$ cat src/rtl/sprite_motion_pkg.sv
// sprite_motion_pkg: shared coordinate width, screen geometry, default bounds and motion FSM states
package sprite_motion_pkg;
   localparam int COORD_W   = 12;
   localparam int SCREEN_W  = 1024;
   localparam int SCREEN_H  = 768;
   localparam int HALF_SIZE = 32;
   localparam int DEF_X_MIN = HALF_SIZE;
   localparam int DEF_X_MAX = SCREEN_W - HALF_SIZE - 1;
   localparam int DEF_Y_MIN = HALF_SIZE;
   localparam int DEF_Y_MAX = SCREEN_H - HALF_SIZE - 1;

   typedef logic signed [COORD_W-1:0] coord_t;
   typedef enum logic [1:0] {ST_IDLE, ST_WAIT_FRAME, ST_STEP} state_t;

   function automatic coord_t clamp(input coord_t v, input int lo, input int hi);
      return (v < lo) ? coord_t'(lo) : (v > hi) ? coord_t'(hi) : v;
   endfunction
endpackage

$ cat src/rtl/sprite_motion_axis_stepper.sv
// axis_stepper: one-axis move of at most STEP pixels from pos toward target
//   pos, target : current and requested coordinate
//   next_pos    : position after one frame step
//   at_target   : next_pos equals target
module axis_stepper
   import sprite_motion_pkg::*;
#(
   parameter int STEP = 4
) (
   input  coord_t pos,
   input  coord_t target,
   output coord_t next_pos,
   output logic   at_target
);
   localparam logic signed [COORD_W:0] S_D = (COORD_W+1)'(STEP);
   localparam coord_t S_P = coord_t'(STEP);
   logic signed [COORD_W:0] w_d;
   // one extra bit so the difference of two in-range coordinates cannot wrap
   assign w_d = {target[COORD_W-1], target} - {pos[COORD_W-1], pos};
   assign next_pos = (w_d >= -S_D && w_d <= S_D) ? target : pos + (w_d[COORD_W] ? -S_P : S_P);
   assign at_target = next_pos == target;
endmodule

$ cat src/rtl/sprite_motion.sv
// sprite_motion: moves the sprite centre toward an accepted target by at most STEP px per axis per frame
//   clk, reset           : pixel clock, synchronous active-high reset
//   vsync                : active-low vertical sync; its falling edge commits a step
//   target_valid/ready   : handshake for target_x/target_y (clamped into bounds on acceptance)
//   x, y                 : registered sprite centre
//   moving, arrived      : stored target differs from position / one-cycle arrival pulse
module sprite_motion
   import sprite_motion_pkg::*;
#(
   parameter int STEP   = 4,
   parameter int X_MIN  = DEF_X_MIN,
   parameter int X_MAX  = DEF_X_MAX,
   parameter int Y_MIN  = DEF_Y_MIN,
   parameter int Y_MAX  = DEF_Y_MAX,
   parameter int INIT_X = 512,
   parameter int INIT_Y = 384
) (
   input  logic   clk,
   input  logic   reset,
   input  logic   vsync,
   input  logic   target_valid,
   input  coord_t target_x,
   input  coord_t target_y,
   output logic   target_ready,
   output coord_t x,
   output coord_t y,
   output logic   moving,
   output logic   arrived
);
   state_t r_state;
   logic   r_vsync, r_moving, r_arrived;
   coord_t r_x, r_y, r_tx, r_ty;
   coord_t w_nx, w_ny, w_tx, w_ty, w_x, w_y;
   logic   w_at_x, w_at_y, w_xfer, w_fe, w_step;

   axis_stepper #(.STEP(STEP)) u_x (.pos(r_x), .target(r_tx), .next_pos(w_nx), .at_target(w_at_x));
   axis_stepper #(.STEP(STEP)) u_y (.pos(r_y), .target(r_ty), .next_pos(w_ny), .at_target(w_at_y));

   assign target_ready = !reset && r_state != ST_STEP;
   assign w_xfer = target_valid && target_ready;
   assign w_fe   = r_vsync && !vsync;
   assign w_step = r_state == ST_STEP;
   assign w_tx   = w_xfer ? clamp(target_x, X_MIN, X_MAX) : r_tx;
   assign w_ty   = w_xfer ? clamp(target_y, Y_MIN, Y_MAX) : r_ty;
   assign w_x    = w_step ? w_nx : r_x;
   assign w_y    = w_step ? w_ny : r_y;
   assign x       = r_x;
   assign y       = r_y;
   assign moving  = r_moving;
   assign arrived = r_arrived;

   always_ff @(posedge clk) begin
      if (reset) begin
         r_state   <= ST_IDLE;
         r_vsync   <= 1'b1;
         r_x       <= coord_t'(INIT_X);
         r_y       <= coord_t'(INIT_Y);
         r_tx      <= coord_t'(INIT_X);
         r_ty      <= coord_t'(INIT_Y);
         r_moving  <= 1'b0;
         r_arrived <= 1'b0;
      end else begin
         r_vsync   <= vsync;
         r_tx      <= w_tx;
         r_ty      <= w_ty;
         r_x       <= w_x;
         r_y       <= w_y;
         r_moving  <= w_tx != w_x || w_ty != w_y;
         // a zero-delta step lands on the target without moving, so it must not pulse
         r_arrived <= w_step && w_at_x && w_at_y && (r_x != r_tx || r_y != r_ty);
         r_state   <= w_step ? (w_at_x && w_at_y ? ST_IDLE : ST_WAIT_FRAME) :
                      r_state == ST_IDLE ? (w_xfer ? ST_WAIT_FRAME : ST_IDLE) :
                      (w_fe ? ST_STEP : ST_WAIT_FRAME);
      end
   end
endmodule

$ cat config.mk
export PLATFORM = ihp-sg13g2
export DESIGN_NAME = sprite_motion
export DESIGN_NICKNAME = d
export VERILOG_FILES = /design/src/rtl/sprite_motion_pkg.sv /design/src/rtl/sprite_motion_axis_stepper.sv /design/src/rtl/sprite_motion.sv
export SDC_FILE = /design/constraint.sdc
export NUM_CORES = 1
export LEC_CHECK = 0
export BUFFER_PORTS_ARGS = -buffer_cell sg13g2_buf_2
export CAP_MARGIN = 0
export CORE_MARGIN = 22
export CORE_UTILIZATION = 35
export CTS_CLUSTER_SIZE = 8
export DETAILED_ROUTE_END_ITERATION = 8
export GPL_TIMING_DRIVEN = 0
export PLACE_DENSITY = 0.48
export SETUP_SLACK_MARGIN = 0.2
export SYNTH_ARGS = -nofsm -noshare
export SYNTH_HDL_FRONTEND = slang
export SYNTH_HIERARCHICAL = 1
export SYNTH_SLANG_ARGS = --single-unit
export TNS_END_PERCENT = 30
$ cat constraint.sdc
create_clock -name clk -period 4.1 [get_ports clk]
set_clock_uncertainty 0.1 [all_clocks]
set_input_delay 0.205 -clock clk [delete_from_list [all_inputs] [get_ports clk]]
set_output_delay 0.205 -clock clk [all_outputs]
set_load 0.02 [all_outputs]
==> impl_results.md <==
* Sequential share of power at 52.7%
* Setup TNS at 0 ns
* Final nets at 956
* Placer congestion estimate at 0.508
* Max Clk Rate at 271 MHz
* Final setup vio count at 0
* Sw power at 321 uW
* Root Buffer: buf_8
* Startpoint types: flip-flop
* Synth Flop Type: dfrbpq_1
* Hold Vio Cnt, Final at 0
* Die X at 214 um
* # Taps at 0
* Seq/Total Area, Yosys at 25.7%
* Starting Density at 35.8%
* VDD IR max at 0.00208 V
* Io pins at 55
* Grt ovf at 0
* Area delta synth->final at 16.2%
* Mapped Cells at 748
* Antenna Cells at 0
* Metal3 WL at 12600 um
* Ys Warns at 5
* Dpl hpwl at 21600 um
* Run status: completed
* Die height at 214 um
* Logic gate share of total power at 25.2%
* Clk Latency, worst-skew pair at 0.18 ns
* Leak at 1060 nW
* TritonCTS clock tree: built
* Wire per inst at 27.8 um
* Fin crit period at 3.69 ns
* Clock Power Share at 22.1%
* Worst-margin pin slew at 0.299 ns
* Worst Hold Slack at 0.118 ns
* RSZ-0062 raised after global routing: false
* Switch share at 23.5%
* Critical path's largest stage delay at 0.29 ns
* Clock Tree Buf Depth at 2
* WL final at 25800 um
* IO Port Bufs at 53
* # DRC at 0
* Sink Count at 53
* Max-fanout violation count at 0
* Avg Cell Area, Syn at 13.5 um2
* Final std cells w/o fill at 929
* Slowest stage cell, crit path: a221oi_1
* Internal at 1.05 mW
* Synth top area share at 25.7%
* Core area at 28200 um2
* Metal4 routed wirelength at 368 um
* Detailed-route vias per instance at 6.01
* Max_slew headroom at 88.1%
* Post-Place Worst Slack at -0.0628 ns
* Power Density at 117 nW/um2
* Initial antenna violation count at 0
* Yosys top cell by area: dfrbpq_1
* Tot GR Track Use at 7.60%
* Cell variety after synth at 40
* Share of cells above drive strength 1 at 12.6%
* First-pass detailed-route iteration total at 4
* Fin crit share at 90.0%
* Slew Viols, Final at 0
* Synth area leaders: dfrbpq_1 (26%), mux2_1 (12%), xnor2_1 (6.8%), nor2_1 (5.5%), nor2b_1 (5.1%)
* Placement Rows at 44
* Critical Path, Cell by Cell: buf_1 -> nand2b_1 -> a221oi_1 -> nor2_1 -> nor2_1 -> o21ai_1 -> a221oi_1 -> nor4_2 -> o21ai_1 -> buf_4 -> buf_2 -> mux2_2 -> buf_8 -> buf_4 -> mux2_1 -> mux2_2 -> xnor2_1 -> a221oi_1 -> nor3_1 -> and4_1 -> and4_1 -> a21oi_1
* WL Metal2 at 12800 um
* Hold buffer count at cts at 0
* Synthesized area at 10100 um2
* Vias at 5586
* H-tree depth at 3
* Worst path most repeated cell: a221oi_1
* Overall power at 1.37 mW
* Worst EP arrival at 3.64 ns
* Critical Path End Type: flip-flop
* Setup ws final at 0.411 ns
* HP Class: primary input to flip-flop
* Max-cap violations at 0
* Largest net degree at the start of global routing at 9
* Post-route antenna net violation count at 0
* First-pass GRT wire length at 39200 um
* DRT iter0 DRCs at 245
* Crit Path Max Fanout at 8
* TritonCTS Buffers at 9
* Setup CP Type: flip-flop to flip-flop
* Synth Register Bits at 53
* Cells after DPL at 901
* CTS clock-pin slew for the worst setup and hold paths at 0.04 ns
* CP required at 4.05 ns
* Number of global-route vias before repair at 5819
* Die footprint at 45700 um2
metal layers:
layer   vias up  part of all wire [%]  track usage (%)
Metal5        -                     0                0
Metal4        0                   1.4           0.0196
Metal3       88                    49             13.3
Metal2     2535                    50             17.5
Metal1     2963                     -                -
layout make-up:
| class | count | area, um2 |
|---|---|---|
| plain buffers | 26 | 350 |
| clock buffers | 9 | 212 |
| clock inverters | 3 | 16.3 |
| fillers | 1852 | 16400 |
| inverters | 45 | 249 |
| multi-input cells | 623 | 6960 |
| flip-flops and latches | 53 | 2600 |
| tie cells | 53 | 385 |
| repair buffers | 117 | 965 |
synthesized netlist by cell type, types with 23 or more instances:
| master | instances |
|---|---|
| mux2_1 | 67 |
| nor2_1 | 77 |
| nor2b_1 | 57 |
| dfrbpq_1 | 53 |
| o21ai_1 | 44 |
| xor2_1 | 23 |
| nand2b_1 | 29 |
| inv_1 | 43 |
| xnor2_1 | 47 |
| nor4_1 | 31 |
| a21oi_1 | 32 |
| nand2_1 | 46 |
| nor3_1 | 25 |
through the flow:
stage,cell area [um2],utilization [%]
floorplan,10500,-
global placement,11000,38.9
global route,11700,41.6
finish,11700,41.6
detailed placement,11300,40.1
CTS,11600,41.2
power groups by stage:
stage	Sequential (mW)	Combinational (mW)	Clock, mW
floorplan	0.729	0.246	0
global placement	0.733	0.313	0
detailed placement	0.728	0.334	0
CTS	0.721	0.337	0.307
global route	0.722	0.377	0.326
finish	0.721	0.345	0.303
critical path: cells and delay by family (launching register included):
family / cells / cell delay [ns]
simple gates: 7 / 1.02
flops: 1 / 0.21
xor+xnor: 1 / 0.09
buf+inv: 5 / 0.66
compound gates: 6 / 0.92
mux: 3 / 0.55
repair_timing:
item / 4_1_cts / 5_1_grt
setup buffers: 2 / 14
setup endpoints to repair: 1 / 1
resized for setup: 7 / 7
pin swaps: 1 / 12
gates cloned: 0 / 0
logic make-up after synthesis:
logic type | count (synthesis) | synth area share [%]
and+or+nand+nor | 370 | 33.9
xor gates and xnor gates | 70 | 10.1
other | 1 | 0.0719
muxes | 72 | 13.0
AOI/OAI and AO/OA | 111 | 11.2
DFF | 53 | 25.7
buffers and inverters | 71 | 5.93
placed cells by master, fill, tap and decap left out, types with 46 or more instances in the layout:
cell	instances
nor2_1	77
buf_1	67
mux2_1	67
buf_2	62
nor2b_1	57
dfrbpq_1	53
tiehi	53
xnor2_1	47
inv_1	46
nand2_1	46
worst paths after layout:
| kind | depth (start not counted) | start | slack (ns) | end |
|---|---|---|---|---|
| min | 2 | vsync | 0.12 | r_vsync |
| max | 22 | x[6] | 0.41 | moving |
| max reg2reg | 22 | x[6] | 0.41 | moving |
| min reg2reg | 2 | r_vsync | 0.17 | r_state[1] |
flip-flops by register name, summed over array words and instances (netlist names):
name,cells
x,12
moving,1
arrived,1
r_ty,12
y,12
r_state,2
r_vsync,1
r_tx,12
No activity file was read; power rests on OpenSTA's default activity.
